**src/rtl/gfx_pkg.sv**
```systemverilog
`default_nettype none
// ============================================================================
// Package  : gfx_pkg
// Brief    : Shared state encoding, default timing constants and helpers for
//            the HDMI pixel-clock PLL control sequencer.
// Revision : 1.0 - initial release
// ============================================================================
package gfx_pkg;

    typedef enum logic [2:0] {
        RESET_PLL = 3'd0,
        WAIT_LOCK = 3'd1,
        RUN       = 3'd2,
        PS_SETUP  = 3'd3,
        PS_PULSE  = 3'd4,
        PS_GAP    = 3'd5
    } gfx_state_t;

    localparam int c_RST_CYCLES   = 16;
    localparam int c_LOCK_STABLE  = 256;
    localparam int c_LOCK_TIMEOUT = 8192;
    localparam int c_N_CHANNELS   = 4;
    localparam int c_CNT_W        = 8;
    localparam int c_STEP_SETUP   = 2;
    localparam int c_STEP_PULSE   = 4;
    localparam int c_STEP_GAP     = 4;

    function automatic int max_int(input int a, input int b);
        return (a > b) ? a : b;
    endfunction

endpackage
`default_nettype wire

```
**src/rtl/gfx_sync2.sv**
```systemverilog
`default_nettype none
// ============================================================================
// Module   : gfx_sync2
// Brief    : Two-flop synchroniser for a single asynchronous level, reset to 0.
// Revision : 1.0 - initial release
// ============================================================================
module gfx_sync2 (
    input  logic clk,
    input  logic rst,
    input  logic i_async,
    output logic o_sync
);

    logic r_meta;
    logic r_sync;

    // Two back-to-back flops give the metastable first stage a full cycle to settle.
    always_ff @(posedge clk) begin
        if (rst) begin
            r_meta <= 1'b0;
            r_sync <= 1'b0;
        end else begin
            r_meta <= i_async;
            r_sync <= r_meta;
        end
    end

    assign o_sync = r_sync;

endmodule
`default_nettype wire

```
**src/rtl/gfx_pll_ctrl.sv**
```systemverilog
`default_nettype none
// ============================================================================
// Module   : gfx_pll_ctrl
// Brief    : EHXPLLL control sequencer: PLL reset / lock qualification,
//            pixel-domain reset release, and dynamic phase-shift stepping.
// Revision : 1.0 - initial release
// ============================================================================
module gfx_pll_ctrl
    import gfx_pkg::*;
#(
    parameter int RST_CYCLES   = c_RST_CYCLES,
    parameter int LOCK_STABLE  = c_LOCK_STABLE,
    parameter int LOCK_TIMEOUT = c_LOCK_TIMEOUT,
    parameter int N_CHANNELS   = c_N_CHANNELS,
    parameter int CNT_W        = c_CNT_W,
    parameter int STEP_SETUP   = c_STEP_SETUP,
    parameter int STEP_PULSE   = c_STEP_PULSE,
    parameter int STEP_GAP     = c_STEP_GAP
) (
    input  logic             pclk,
    input  logic             rst,
    input  logic             pll_lock,
    input  logic             relock_req,
    output logic             pll_rst,
    output logic             gfx_rst,
    output logic             locked,
    output logic [7:0]       lock_lost_cnt,
    input  logic             ps_valid,
    output logic             ps_ready,
    input  logic [1:0]       ps_sel,
    input  logic             ps_dir,
    input  logic [CNT_W-1:0] ps_count,
    output logic             ps_err,
    output logic [1:0]       phasesel,
    output logic             phasedir,
    output logic             phasestep
);

    // One shared down-counter times reset hold, lock timeout and step phases.
    localparam int c_TMR_MAX = max_int(max_int(RST_CYCLES, LOCK_TIMEOUT),
                                       max_int(STEP_SETUP, max_int(STEP_PULSE, STEP_GAP)));
    localparam int c_TMR_W   = $clog2(c_TMR_MAX + 1);
    localparam int c_STB_W   = $clog2(LOCK_STABLE + 1);

    localparam logic [c_TMR_W-1:0] c_LD_RST   = c_TMR_W'(RST_CYCLES - 1);
    localparam logic [c_TMR_W-1:0] c_LD_WAIT  = c_TMR_W'(LOCK_TIMEOUT - 1);
    localparam logic [c_TMR_W-1:0] c_LD_SETUP = c_TMR_W'(STEP_SETUP - 1);
    localparam logic [c_TMR_W-1:0] c_LD_PULSE = c_TMR_W'(STEP_PULSE - 1);
    localparam logic [c_TMR_W-1:0] c_LD_GAP   = c_TMR_W'(STEP_GAP - 1);
    localparam logic [c_STB_W-1:0] c_STB_LAST = c_STB_W'(LOCK_STABLE - 1);
    localparam logic [2:0]         c_NCH      = 3'(N_CHANNELS);

    gfx_state_t         r_state,     w_state;
    logic [c_TMR_W-1:0] r_tmr,       w_tmr;
    logic [c_STB_W-1:0] r_stable,    w_stable;
    logic [CNT_W-1:0]   r_steps,     w_steps;
    logic               r_pll_rst,   w_pll_rst;
    logic               r_gfx_rst,   w_gfx_rst;
    logic               r_locked,    w_locked;
    logic [7:0]         r_lost_cnt,  w_lost_cnt;
    logic               r_ps_ready,  w_ps_ready;
    logic               r_ps_err,    w_ps_err;
    logic [1:0]         r_phasesel,  w_phasesel;
    logic               r_phasedir,  w_phasedir;
    logic               r_phasestep, w_phasestep;

    logic w_lock_s;
    logic w_lock_fail;
    logic w_relock;
    logic w_sel_bad;

    gfx_sync2 u_lock_sync (
        .clk     (pclk),
        .rst     (rst),
        .i_async (pll_lock),
        .o_sync  (w_lock_s)
    );

    assign w_lock_fail = !w_lock_s && (r_state == RUN || r_state == PS_SETUP ||
                                       r_state == PS_PULSE || r_state == PS_GAP);
    assign w_relock    = relock_req && (r_state != RESET_PLL);
    assign w_sel_bad   = ({1'b0, ps_sel} >= c_NCH);

    // Next-state and next-output logic; every output is registered below.
    always_comb begin
        w_state     = r_state;
        w_tmr       = r_tmr;
        w_stable    = r_stable;
        w_steps     = r_steps;
        w_pll_rst   = r_pll_rst;
        w_gfx_rst   = r_gfx_rst;
        w_locked    = r_locked;
        w_lost_cnt  = r_lost_cnt;
        w_ps_ready  = 1'b0;
        w_ps_err    = r_ps_err;
        w_phasesel  = r_phasesel;
        w_phasedir  = r_phasedir;
        w_phasestep = r_phasestep;

        if (w_lock_fail || w_relock) begin
            // Abort whatever is running and restart the whole PLL sequence.
            w_state     = RESET_PLL;
            w_tmr       = c_LD_RST;
            w_stable    = '0;
            w_pll_rst   = 1'b1;
            w_gfx_rst   = 1'b1;
            w_locked    = 1'b0;
            w_phasestep = 1'b1;
            if (w_lock_fail && r_lost_cnt != 8'hFF)
                w_lost_cnt = r_lost_cnt + 8'd1;
        end else begin
            case (r_state)
                RESET_PLL: begin
                    if (r_tmr == '0) begin
                        w_state   = WAIT_LOCK;
                        w_pll_rst = 1'b0;
                        w_tmr     = c_LD_WAIT;
                        w_stable  = '0;
                    end else begin
                        w_tmr = r_tmr - 1'b1;
                    end
                end
                WAIT_LOCK: begin
                    w_stable = w_lock_s ? r_stable + 1'b1 : '0;
                    if (w_lock_s && r_stable == c_STB_LAST) begin
                        w_state   = RUN;
                        w_locked  = 1'b1;
                        w_gfx_rst = 1'b0;
                    end else if (r_tmr == '0) begin
                        w_state   = RESET_PLL;
                        w_pll_rst = 1'b1;
                        w_tmr     = c_LD_RST;
                    end else begin
                        w_tmr = r_tmr - 1'b1;
                    end
                end
                RUN: begin
                    w_ps_ready = 1'b1;
                    if (ps_valid && r_ps_ready) begin
                        if (w_sel_bad) begin
                            w_ps_err = 1'b1;
                        end else if (ps_count == '0) begin
                            w_ps_ready = 1'b0;
                        end else begin
                            w_ps_ready = 1'b0;
                            w_state    = PS_SETUP;
                            w_tmr      = c_LD_SETUP;
                            w_phasesel = ps_sel;
                            w_phasedir = ps_dir;
                            w_steps    = ps_count;
                        end
                    end
                end
                PS_SETUP: begin
                    if (r_tmr == '0) begin
                        w_state     = PS_PULSE;
                        w_phasestep = 1'b0;
                        w_tmr       = c_LD_PULSE;
                    end else begin
                        w_tmr = r_tmr - 1'b1;
                    end
                end
                PS_PULSE: begin
                    if (r_tmr == '0) begin
                        w_state     = PS_GAP;
                        w_phasestep = 1'b1;
                        w_tmr       = c_LD_GAP;
                        w_steps     = r_steps - 1'b1;
                    end else begin
                        w_tmr = r_tmr - 1'b1;
                    end
                end
                PS_GAP: begin
                    if (r_tmr != '0) begin
                        w_tmr = r_tmr - 1'b1;
                    end else if (r_steps == '0) begin
                        w_state = RUN;
                    end else begin
                        w_state     = PS_PULSE;
                        w_phasestep = 1'b0;
                        w_tmr       = c_LD_PULSE;
                    end
                end
                default: begin
                    w_state   = RESET_PLL;
                    w_tmr     = c_LD_RST;
                    w_pll_rst = 1'b1;
                end
            endcase
        end
    end

    // State, counters and registered outputs; rst overrides everything.
    always_ff @(posedge pclk) begin
        if (rst) begin
            r_state     <= RESET_PLL;
            r_tmr       <= c_LD_RST;
            r_stable    <= '0;
            r_steps     <= '0;
            r_pll_rst   <= 1'b1;
            r_gfx_rst   <= 1'b1;
            r_locked    <= 1'b0;
            r_lost_cnt  <= 8'd0;
            r_ps_ready  <= 1'b0;
            r_ps_err    <= 1'b0;
            r_phasesel  <= 2'd0;
            r_phasedir  <= 1'b1;
            r_phasestep <= 1'b1;
        end else begin
            r_state     <= w_state;
            r_tmr       <= w_tmr;
            r_stable    <= w_stable;
            r_steps     <= w_steps;
            r_pll_rst   <= w_pll_rst;
            r_gfx_rst   <= w_gfx_rst;
            r_locked    <= w_locked;
            r_lost_cnt  <= w_lost_cnt;
            r_ps_ready  <= w_ps_ready;
            r_ps_err    <= w_ps_err;
            r_phasesel  <= w_phasesel;
            r_phasedir  <= w_phasedir;
            r_phasestep <= w_phasestep;
        end
    end

    assign pll_rst       = r_pll_rst;
    assign gfx_rst       = r_gfx_rst;
    assign locked        = r_locked;
    assign lock_lost_cnt = r_lost_cnt;
    assign ps_ready      = r_ps_ready;
    assign ps_err        = r_ps_err;
    assign phasesel      = r_phasesel;
    assign phasedir      = r_phasedir;
    assign phasestep     = r_phasestep;

endmodule
`default_nettype wire
```
**config.mk**
```make
export PLATFORM = asap7
export DESIGN_NAME = gfx_pll_ctrl
export DESIGN_NICKNAME = d
export VERILOG_FILES = /design/src/rtl/gfx_pkg.sv /design/src/rtl/gfx_sync2.sv /design/src/rtl/gfx_pll_ctrl.sv
export SDC_FILE = /design/constraint.sdc
export NUM_CORES = 1
export LEC_CHECK = 0
export ABC_AREA = 0
export BUFFER_PORTS_ARGS = -buffer_cell BUFx3_ASAP7_75t_R
export CAP_MARGIN = 20
export CORE_ASPECT_RATIO = 1.25
export CORE_MARGIN = 1
export CORE_UTILIZATION = 45
export CORNER = TC
export CTS_BUF_LIST = BUFx8_ASAP7_75t_R
export DETAILED_ROUTE_END_ITERATION = 16
export PLACE_DENSITY = 0.68
export SKIP_LAST_GASP = 1
export SYNTH_ARGS = -nofsm -noshare
export SYNTH_HDL_FRONTEND = slang
export SYNTH_SLANG_ARGS = --single-unit
```
**constraint.sdc**
```tcl
# times in ps, capacitances in fF
create_clock -name pclk -period 660 [get_ports pclk]
set_input_delay 33 -clock pclk [delete_from_list [all_inputs] [get_ports pclk]]
set_output_delay 33 -clock pclk [all_outputs]
set_load 0.5 [all_outputs]
```
==> results of run 1 <==
metrics by stage:
stage | hold WS, ps | power, mW
floorplan | 36.3 | 0.123
global placement | 49.4 | 0.127
finish | 11.0 | 0.182
CTS | 0.162 | 0.183
global route | 11.1 | 0.187
detailed placement | 49.7 | 0.127
flip-flops by register name (all words and copies together), names as in the netlist:
signal and count:
lock_lost_cnt 8, ps_ready 1, pll_rst 1, r_tmr 14
phasestep 1, r_stable 9, phasedir 1, u_lock_sync.o_sync 1
gfx_rst 1, phasesel 2, locked 1, u_lock_sync.r_meta 1
r_state 3, r_steps 8
path summary, 6_finish.rpt:
check	start	endpoint	slack, ps
max	r_tmr[0]	r_steps[6]	324
min	rst	u_lock_sync.o_sync	11
min reg2reg	u_lock_sync.r_meta	u_lock_sync.o_sync	49
max reg2reg	r_tmr[0]	r_steps[6]	324
layer usage:
| metal | share of wire | up-vias | track usage |
|---|---|---|---|
| M1 | - | 1156 | - |
| M2 | 0.39 | 1513 | 0.144 |
| M3 | 0.51 | 108 | 0.140 |
| M4 | 0.069 | 19 | 0.0257 |
| M5 | 0.026 | 0 | 0.0195 |
| M6 | 0 | 0 | 0 |
| M7 | 0 | - | 0 |
worst register-to-register path, stage delays in order (launching register included):
cell and delay, ps:
DFFHQNx1 75, AND4x2 53, AND5x2 53, NAND2x2 13, OAI21x1 72, OAI21x1 25, AO32x2 41
cell families (layout without fill, tap and decap cells):
group | Yosys count | count (layout) | share of synthesized area
DFF | 52 | 52 | 0.374
AOI/OAI and AO/OA | 82 | 82 | 0.227
xor gates and xnor gates | 12 | 12 | 0.0478
and+or+nand+nor | 124 | 124 | 0.287
other | 1 | 1 | 0.00108
buffers and inverters | 45 | 76 | 0.0632
cell usage after synthesis:
| library cell | instances | area, um^2 |
|---|---|---|
| AO221x1 | 2 | 0.292 |
| OR2x6 | 1 | 0.175 |
| AND3x1 | 20 | 1.75 |
| OR5x1 | 3 | 0.350 |
| AO31x2 | 1 | 0.233 |
| BUFx6f | 2 | 0.292 |
| AND5x2 | 1 | 0.292 |
| OA21x2 | 12 | 1.22 |
| OR3x1 | 15 | 1.31 |
| XOR2x2 | 6 | 0.962 |
| OR2x4 | 1 | 0.117 |
| INVx1 | 35 | 1.53 |
| OA211x2 | 7 | 0.816 |
| NAND2x2 | 1 | 0.146 |
| OAI21x1 | 15 | 1.75 |
| BUFx2 | 4 | 0.292 |
| AO32x1 | 6 | 0.700 |
| AO21x1 | 23 | 2.01 |
| AOI211x1 | 3 | 0.525 |
| OR2x2 | 7 | 0.612 |
| AO22x1 | 2 | 0.262 |
| AND5x1 | 2 | 0.233 |
| OR4x1 | 7 | 0.714 |
| AO32x2 | 1 | 0.131 |
| DFFHQNx1 | 52 | 15.2 |
| AOI21x1 | 9 | 1.05 |
| NOR2x1 | 15 | 1.31 |
| AND4x1 | 3 | 0.306 |
| TIELOx1 | 1 | 0.0437 |
| BUFx4 | 1 | 0.102 |
| BUFx3 | 2 | 0.175 |
| AOI221x1 | 1 | 0.204 |
| BUFx8 | 1 | 0.175 |
| AND4x2 | 5 | 0.583 |
| XOR2x1 | 1 | 0.175 |
| AND2x2 | 26 | 2.27 |
| NAND2x1 | 17 | 1.49 |
| XNOR2x2 | 5 | 0.802 |
placed cells by master, fill, tap and decap left out, types with 3 or more instances in the layout:
master	Yosys	final
INVx1	35	36
AOI211x1	3	3
OR2x2	7	7
XNOR2x2	5	5
NOR2x1	15	15
AO32x1	6	6
OR4x1	7	7
DFFHQNx1	52	52
AND2x2	26	26
AND4x2	5	5
BUFx8	1	5
NAND2x1	17	17
AOI21x1	9	9
OA21x2	12	12
AO21x1	23	23
OA211x2	7	7
BUFx3	2	31
OR5x1	3	3
OR3x1	15	15
AND4x1	3	3
AND3x1	20	20
XOR2x2	6	6
OAI21x1	15	15
report_power, final:
group	internal [mW]	leakage (nW)	switching (mW)
Clock	0.0273	1.35	0.0306
Sequential	0.0966	11.4	0.00335
Combinational	0.0117	33.2	0.0120
Total	0.136	45.9	0.0460
final cells by class:
class,count,area share
multi-input combinational,218,0.499
sequential,52,0.332
timing repair buffer,33,0.0625
tap,78,0.0497
inverter,35,0.0335
clock buffer,5,0.0191
clock inverter,3,0.00383
tie,1,0.000957
==> out/results.md, run 1 <==
* post_cts resized: 0
* sequential cell area in the final layout: 15.2 um^2
* P&R area growth vs syn: 12.7%
* Setup Slack @ Placement: 329 ps
* share of cells above drive strength 1: 0.329
* maximum fanout along the worst path: 16
* number of input and output port buffers inserted: 31
* CTS Hold Bufs: 1
* Hold Path Depth: 2
* diode insertion count for antenna repair: 0
* Clock Tree Root: BUFx8
* buffer levels on the longest clock path: 2
* Clock Sink Count: 52
* leakage power of the design: 45.9 nW
* Slew Limit Headroom: 0.536
* CP Class: register to register
* total grt overflow: 0
* number of setup violations in the final report: 0
* M4 Routed Length: 48 um
* Max-Cap Viols: 0
* slowest cell delay on critical path: 75 ps
* Post-Synthesis Net Count: 332
* flip-flop and latch count after synthesis: 52
* Num CTS Buffers: 5
* placer's final routability congestion estimate: 0.563
* drt pass-1 iters: 2
* final HPWL from detailed placement: 539 um
* Max Freq: 2980 MHz
* clock insertion delay at the later pin of the skew report: 50 ps
* Routed WL per cell: 1.64 um
* largest net degree at the start of global routing: 17
* height of the die: 12.6 um
* Arr. time, crit path: 381 ps
* vias per inst: 6.58
* TritonCTS clock tree: done
* synthesized cell area: 40.6 um^2
* number of gates on the worst path with buffers counted: 6
* H-tree depth reported by CTS: 2
* die area: 132 um^2
* global-route usage over all layers: 0.0675
* run status: completed
* first-pass GRT wire length: 1190 um
* slew at the pin closest to its max-slew limit: 148 ps
* sequential area share after synthesis: 0.374
* Filler cells: 458
* via count of the first global-routing pass: 2655
* ANT nets after route: 0
* cell with the largest stage delay on the worst path: DFFHQNx1
* gate family responsible for the most delay along the worst path: compound AO/OA/AOI/OAI gates
* Buf/Inv on CP: 0
* element type at the critical path start: register
* effective utilization at floorplan: 0.457
* average cell area after synthesis: 0.128 um^2
* Cell Count Post-Placement: 415
* data required time of the worst path: 705 ps
* WL M3: 359 um
* post-synthesis cell type count: 38
* cell-by-cell listing of the critical path: AND4x2 -> AND5x2 -> NAND2x2 -> OAI21x1 -> OAI21x1 -> AO32x2
* DRC marker count from the first detailed-route iteration: 35
* clock tree skew after final layout: 3.61 ps
* Worst setup EP type: register
* number of cells on the worst reg-to-reg path: 6
* die width: 10.5 um
* number of nets in the finished design: 362
* total number of placement rows: 39
* final slew viol count: 0
* cell area after placement: 44.5 um^2
* post-CTS clock slew at the launch and capture registers of the worst setup and hold paths: 19 ps
* share of the core filled with cells in the final layout: 0.515
* worst setup margin: 324 ps
* residual DRC count: 0
* placeable core area: 88.7 um^2
* Boundary Pins: 33
* area of all placed cells without fillers: 45.7 um^2
* power per unit of standard cell area: 3970 nW/um^2
* M2 routed wirelength after detailed routing: 272 um
* area of the multi-input gates: 22.8 um^2
* worst min-delay path category: input port to register
* Final Hold Viols: 0
* post-synthesis cell count: 316
* RSZ-0062 raised after global routing: false
* Vias: 2796
* Synth Warn #: 1
* Total Routed Length: 698 um
* worst vdd rail ir drop: 1.18 mV
* Post-CTS Setup Bufs: 0
* share of the clock period used by the worst path after layout: 0.509
* final setup TNS: 0 ps
* post-route non-filler standard cell count: 425
* Top cell by count, worst path: OAI21x1
* Final Critical Period: 336 ps
No activity file was read; power rests on OpenSTA's default activity.
==> run 2: changes to the inputs <==
==> constraint.sdc (replaced) <==
# times in ps, capacitances in fF
create_clock -name pclk -period 347 [get_ports pclk]
set_input_delay 17.35 -clock pclk [delete_from_list [all_inputs] [get_ports pclk]]
set_output_delay 17.35 -clock pclk [all_outputs]
set_load 0.5 [all_outputs]
==> run 2 against run 1 <==
  * Clock skew down 0.24 ps
  * Cell area up 3.1%
  * Critical path type unchanged
  * Worst setup slack worse by 300 ps
  * Via count up 0.86%
==> out/results.md, run 2 (same netlist as run 1, synthesis figures left out) <==
* run status: completed
* Top Registers: r_tmr: 14 flops, r_stable: 9 flops
* residual DRC count: 0, unchanged
* largest register by flop count: r_tmr
* worst vdd rail ir drop: 2.56 mV, +120%
* sequential cell area in the final layout: 15.2 um^2, unchanged
* Boundary Pins: 33, unchanged
* leakage power of the design: 48.3 nW, +5.3%
* worst min-delay path category: input port to register
* Arr. time, crit path: 361 ps, -19 ps
* via count of the first global-routing pass: 2714, +2.2%
* commonest cells after routing, fill and taps aside: 52 x DFFHQNx1, 42 x BUFx3, 36 x INVx1, 26 x AND2x2, 23 x AO21x1
* Clock Sink Count: 52, unchanged
* CP Class: register to register
* slew at the pin closest to its max-slew limit: 108 ps, -40.0 ps
* Max-Cap Viols: 0, unchanged
* WL M3: 363 um, +1.1%
* number of flip-flops under the largest register name: 14, unchanged
* Setup Slack @ Placement: 23.3 ps, -306 ps
* M2 routed wirelength after detailed routing: 287 um, +5.5%
* RSZ-0062 raised after global routing: false
* power per unit of standard cell area: 7420 nW/um^2, +87%
* drt pass-1 iters: 3, +1
* clock insertion delay at the later pin of the skew report: 50 ps, about the same
* die area: 132 um^2, unchanged
* final HPWL from detailed placement: 545 um, +1.1%
* post-CTS clock slew at the launch and capture registers of the worst setup and hold paths: 19 ps, about the same
* number of cells on the worst reg-to-reg path: 6, unchanged
* capturing point of the worst reg2reg path: r_tmr[8]
* maximum fanout along the worst path: 8, -8
* largest net degree at the start of global routing: 17, unchanged
* total grt overflow: 0, unchanged
* post-layout total power: 349 uW, +92%
* TritonCTS clock tree: done
* Routed WL per cell: 1.59 um, -3.2%
* Max Freq: 3100 MHz, +3.9%
* most frequent standard cell in the layout excluding fill and tap cells: DFFHQNx1
* share of cells above drive strength 1: 0.360, +0.0314
* Total Routed Length: 703 um, +0.72%
* final slew viol count: 0, unchanged
* Worst setup EP type: register
* P&R area growth vs syn: 16.1%
* setup slack on the worst flop-to-flop path: 24 ps, -300 ps
* Slew Limit Headroom: 0.661, +0.125
* number of input and output port buffers inserted: 31, unchanged
* area of the multi-input gates: 22.8 um^2, unchanged
* number of nets in the finished design: 379, +4.7%
* diode insertion count for antenna repair: 0, unchanged
* Num CTS Buffers: 5, unchanged
* number of setup violations in the final report: 0, unchanged
* R2R Path Start: r_stable[2]
* Hold Path Depth: 3, +1
* final setup TNS: 0 ps, unchanged
* Filler cells: 469, +2.4%
* height of the die: 12.6 um, unchanged
* placer's final routability congestion estimate: 0.556, -1.3%
* die width: 10.5 um, unchanged
* effective utilization at floorplan: 0.457, unchanged
* clock tree skew after final layout: 3.37 ps, -0.242 ps
* element type at the critical path start: register
* first-pass GRT wire length: 1200 um, +1.6%
* global-route usage over all layers: 0.0680, +0.000502
* worst setup margin: 24.0 ps, -300 ps
* Clock Tree Root: BUFx8
* start point of the worst hold path: ps_dir
* data required time of the worst path: 385 ps, -319 ps
* placeable core area: 88.7 um^2, unchanged
* Final Critical Period: 323 ps, -12.7 ps
* vias per inst: 6.38, -3.0%
* H-tree depth reported by CTS: 2, unchanged
* share of the clock period used by the worst path after layout: 0.931, +0.422
* total number of placement rows: 39, unchanged
* Vias: 2820, +0.86%
* Final Hold Viols: 0, unchanged
* post_cts resized: 0, unchanged
* ANT nets after route: 0, unchanged
* DRC marker count from the first detailed-route iteration: 24, -31%
* end point of the worst hold path: phasedir
* buffer levels on the longest clock path: 2, unchanged
* M4 Routed Length: 35 um, -27%
[run 2: worst max-delay path by stage]
stage	start	end	slack [ps]	cells after the start
floorplan	r_stable[0]	r_state[2]	33	6
global placement	r_stable[2]	r_tmr[9]	27	6
detailed placement	r_stable[2]	r_tmr[9]	23	6
CTS	r_stable[2]	r_tmr[9]	24	6
global route	r_stable[2]	r_tmr[8]	13	6
finish	r_stable[2]	r_tmr[8]	24	6
[run 2: layout make-up]
type,instances,area share
multi-input cells,218,0.484
tie cells,1,0.000928
clock inverters,3,0.00371
well taps,78,0.0483
repair buffers,50,0.0903
inverters,35,0.0325
clock buffers,5,0.0186
flip-flops and latches,52,0.322
[run 2: stage by stage]
stage	hold WS [ps]	instances	utilization	cell area (um^2)
2_1_floorplan	20.7	316	-	40.6
3_3_place_gp	38.6	426	0.513	45.5
3_5_place_dp	38.8	426	0.513	45.5
4_1_cts	0.443	441	0.530	47.0
5_1_grt	7.36	442	0.531	47.1
6_report	9.03	442	0.531	47.1
[run 2: where the power goes]
part / internal [mW] / switching [mW]
Clock: 0.0518 / 0.0572
Sequential: 0.184 / 0.00411
Combinational: 0.0262 / 0.0265
Total: 0.262 / 0.0878
[run 2: what timing repair did]
action,4_1_cts,5_1_grt
setup buffers,0,0
hold buffers,7,1
endpoints found under the hold margin,8,1
[run 2: worst max-delay path: stages, from the launching register on]
cell,delay (ps)
DFFHQNx1,62
OR5x1,60
OR5x1,68
OAI21x1,33
OR4x1,31
AND2x2,30
OA21x2,24
[run 2: per-layer routing]
metal,share of wire,global-route usage
M3,0.52,0.145
M2,0.41,0.146
M7,0,0
M4,0.050,0.0223
M6,0,0
M5,0.023,0.0167
==> run 3: changes to the inputs <==
--- a/config.mk
+++ b/config.mk
@@ -14,7 +14,8 @@
 export CORNER = TC
 export CTS_BUF_LIST = BUFx8_ASAP7_75t_R
 export DETAILED_ROUTE_END_ITERATION = 16
-export PLACE_DENSITY = 0.68
+export PLACE_DENSITY = 0.76
+export SETUP_SLACK_MARGIN = 30.0
 export SKIP_LAST_GASP = 1
 export SYNTH_ARGS = -nofsm -noshare
 export SYNTH_HDL_FRONTEND = slang
==> run 3 against run 2 <==
  * Clock-buffer cell count up 1
  * Hold slack worse by 8.0 ps
  * Core utilization grew 0.54 points
  * Sequential share of layout area fell by 0.33 points
  * Clock skew about the same
==> out/results.md, run 3 (same netlist as run 1, synthesis figures left out) <==
* effective utilization at floorplan: 0.457, unchanged
* number of nets in the finished design: 383, +1.1%
* portion of total power attributed to the clock network: 0.329, +0.017
* element type at the critical path start: register
* die area: 132 um^2, unchanged
* share of cells above drive strength 1: 0.370, +0.00968
* height of the die: 12.6 um, unchanged
* worst min-delay path category: input port to register
* clock tree skew after final layout: 3.33 ps, -0.0320 ps
* die width: 10.5 um, unchanged
* most frequent standard cell in the layout excluding fill and tap cells: DFFHQNx1
* Routed WL per cell: 1.56 um, -2.0%
* largest net degree at the start of global routing: 17, unchanged
* Cell Count Post-Placement: 426, unchanged
* WL M3: 352 um, -3.0%
* combinational fraction of design power: 0.149, -0.002
* post-CTS clock slew at the launch and capture registers of the worst setup and hold paths: 18 ps, about the same
* TritonCTS clock tree: done
* leakage power of the design: 49.4 nW, +2.3%
* Worst setup EP type: register
* sequential fraction of design power: 0.522, -0.015
* placer's final routability congestion estimate: 0.541, -2.8%
* buffer levels on the longest clock path: 2, unchanged
* net switching component of the power: 88.5 uW, +0.84%
* M4 Routed Length: 58 um, +66%
* Clock Tree Root: BUFx8
* H-tree depth reported by CTS: 2, unchanged
* M2 routed wirelength after detailed routing: 268 um, -6.6%
* data required time of the worst path: 386 ps, about the same
* Vias: 2857, +1.3%
* number of input and output port buffers inserted: 31, unchanged
* commonest cells after routing, fill and taps aside: 52 x DFFHQNx1, 47 x BUFx3, 35 x INVx1, 26 x AND2x2, 23 x AO21x1
* residual DRC count: 0, unchanged
* final HPWL from detailed placement: 524 um, -3.9%
* max layer used: M5
* P&R area growth vs syn: 17.3%
* setup slack on the worst flop-to-flop path: 36 ps, +12 ps
* total number of placement rows: 39, unchanged
* Num CTS Buffers: 5, unchanged
* post-layout total power: 360 uW, +3.0%
* cell-by-cell listing of the critical path: AND4x2 -> AND5x2 -> OAI21x1 -> OR4x1 -> XOR2x2 -> AND2x2
* final slew viol count: 0, unchanged
* share of the clock period used by the worst path after layout: 0.896, -0.0352
* final setup TNS: 0 ps, unchanged
* Slew Limit Headroom: 0.660, -0.00172
* DRC marker count from the first detailed-route iteration: 54, +130%
* post-route non-filler standard cell count: 446, +0.90%
* power per unit of standard cell area: 7560 nW/um^2, +1.9%
* Arr. time, crit path: 350 ps, -12 ps
* Total Routed Length: 695 um, -1.1%
* Boundary Pins: 33, unchanged
* slowest cell delay on critical path: 64 ps, -3 ps
* worst vdd rail ir drop: 1.96 mV, -24%
* maximum fanout along the worst path: 8, unchanged
* clock insertion delay at the later pin of the skew report: 50 ps, about the same
* Max-Cap Viols: 0, unchanged
* internal power contribution: 271 uW, +3.7%
* cell with the largest stage delay on the worst path: DFFHQNx1
* diode insertion count for antenna repair: 0, unchanged
* Final Hold Viols: 0, unchanged
* Filler cells: 446, -4.9%
* worst hold slack after final layout: 0.979 ps, -8.05 ps
* run status: completed
* Max Freq: 3220 MHz, +3.9%
* post_cts resized: 0, unchanged
* placeable core area: 88.7 um^2, unchanged
* CP Class: register to register
* Clock Sink Count: 52, unchanged
* Final Critical Period: 311 ps, -12.2 ps
* RSZ-0062 raised after global routing: false
* slew at the pin closest to its max-slew limit: 109 ps, +0.550 ps
* Top Registers: r_tmr: 14 flops, r_stable: 9 flops
* vias per inst: 6.41, +0.40%
* first-pass GRT wire length: 1170 um, -2.6%
* drt pass-1 iters: 4, +1
* number of setup violations in the final report: 0, unchanged
* total grt overflow: 0, unchanged
* ANT nets after route: 0, unchanged
* largest register by flop count: r_tmr
* global-route usage over all layers: 0.0665, -0.00150
* sw frac: 0.246, -0.00520
* via count of the first global-routing pass: 2688, -0.96%
* number of flip-flops under the largest register name: 14, unchanged
[run 3: changes by cell type in the layout (fill, tap and decap cells not counted), sizes merged]
cell | before | now
BUF | 55 | 60
INV | 38 | 37
[run 3: cell type report]
type                    count  area, um^2  share of cell area
multi-input cells         218        22.8               0.479
flip-flops and latches     52        15.2               0.319
repair buffers             54        4.62              0.0971
well taps                  78        2.27              0.0478
inverters                  35        1.53              0.0322
clock buffers               6        1.05              0.0221
clock inverters             2       0.117             0.00245
tie cells                   1      0.0437            0.000919
[run 3: worst paths after layout]
path | from | end | cells after the start
hold / removal | pll_lock | u_lock_sync.r_meta | 3
hold reg to reg | u_lock_sync.r_meta | u_lock_sync.o_sync | 1
setup / recovery | r_tmr[2] | r_stable[7] | 6
setup reg to reg | r_tmr[2] | r_stable[7] | 6
[run 3: what timing repair did]
item / 4_1_cts / 5_1_grt
hold endpoints to repair: 8 / 0
setup endpoints to repair: 9 / 2
hold buffers: 7 / 0
setup buffers: 1 / 4
pin swaps: 1 / 2
gates cloned: 0 / 0
[run 3: per-stage QoR]
step	instance area (um^2)	utilization	setup slack, ps
floorplan	40.6	-	33.0
global placement	45.5	0.513	27.2
detailed placement	45.5	0.513	21.7
CTS	47.3	0.533	31.8
global route	47.6	0.537	29.6
finish	47.6	0.537	36.2
[run 3: critical path: cells and delay by family, from the launching register on]
family | cells | cell delay [ps]
XOR/XNOR | 1 | 36
AND/OR/NAND/NOR | 4 | 170
flip-flops | 1 | 64
AO/OA/AOI/OAI | 1 | 28
[run 3: power by group through the flow]
stage          registers [mW]  clock network, mW  logic, mW
2_1_floorplan           0.196                  0     0.0386
3_3_place_gp            0.194                  0     0.0508
3_5_place_dp            0.195                  0     0.0510
4_1_cts                 0.188              0.119     0.0525
5_1_grt                 0.188              0.125     0.0562
6_report                0.188              0.118     0.0537
[run 3: routing by layer]
| layer | vias up | track usage |
|---|---|---|
| M2 | 1520 | 0.143 |
| M7 | - | 0 |
| M6 | 0 | 0 |
| M5 | 0 | 0.0204 |
| M3 | 121 | 0.136 |
| M4 | 18 | 0.0254 |
| M1 | 1198 | - |
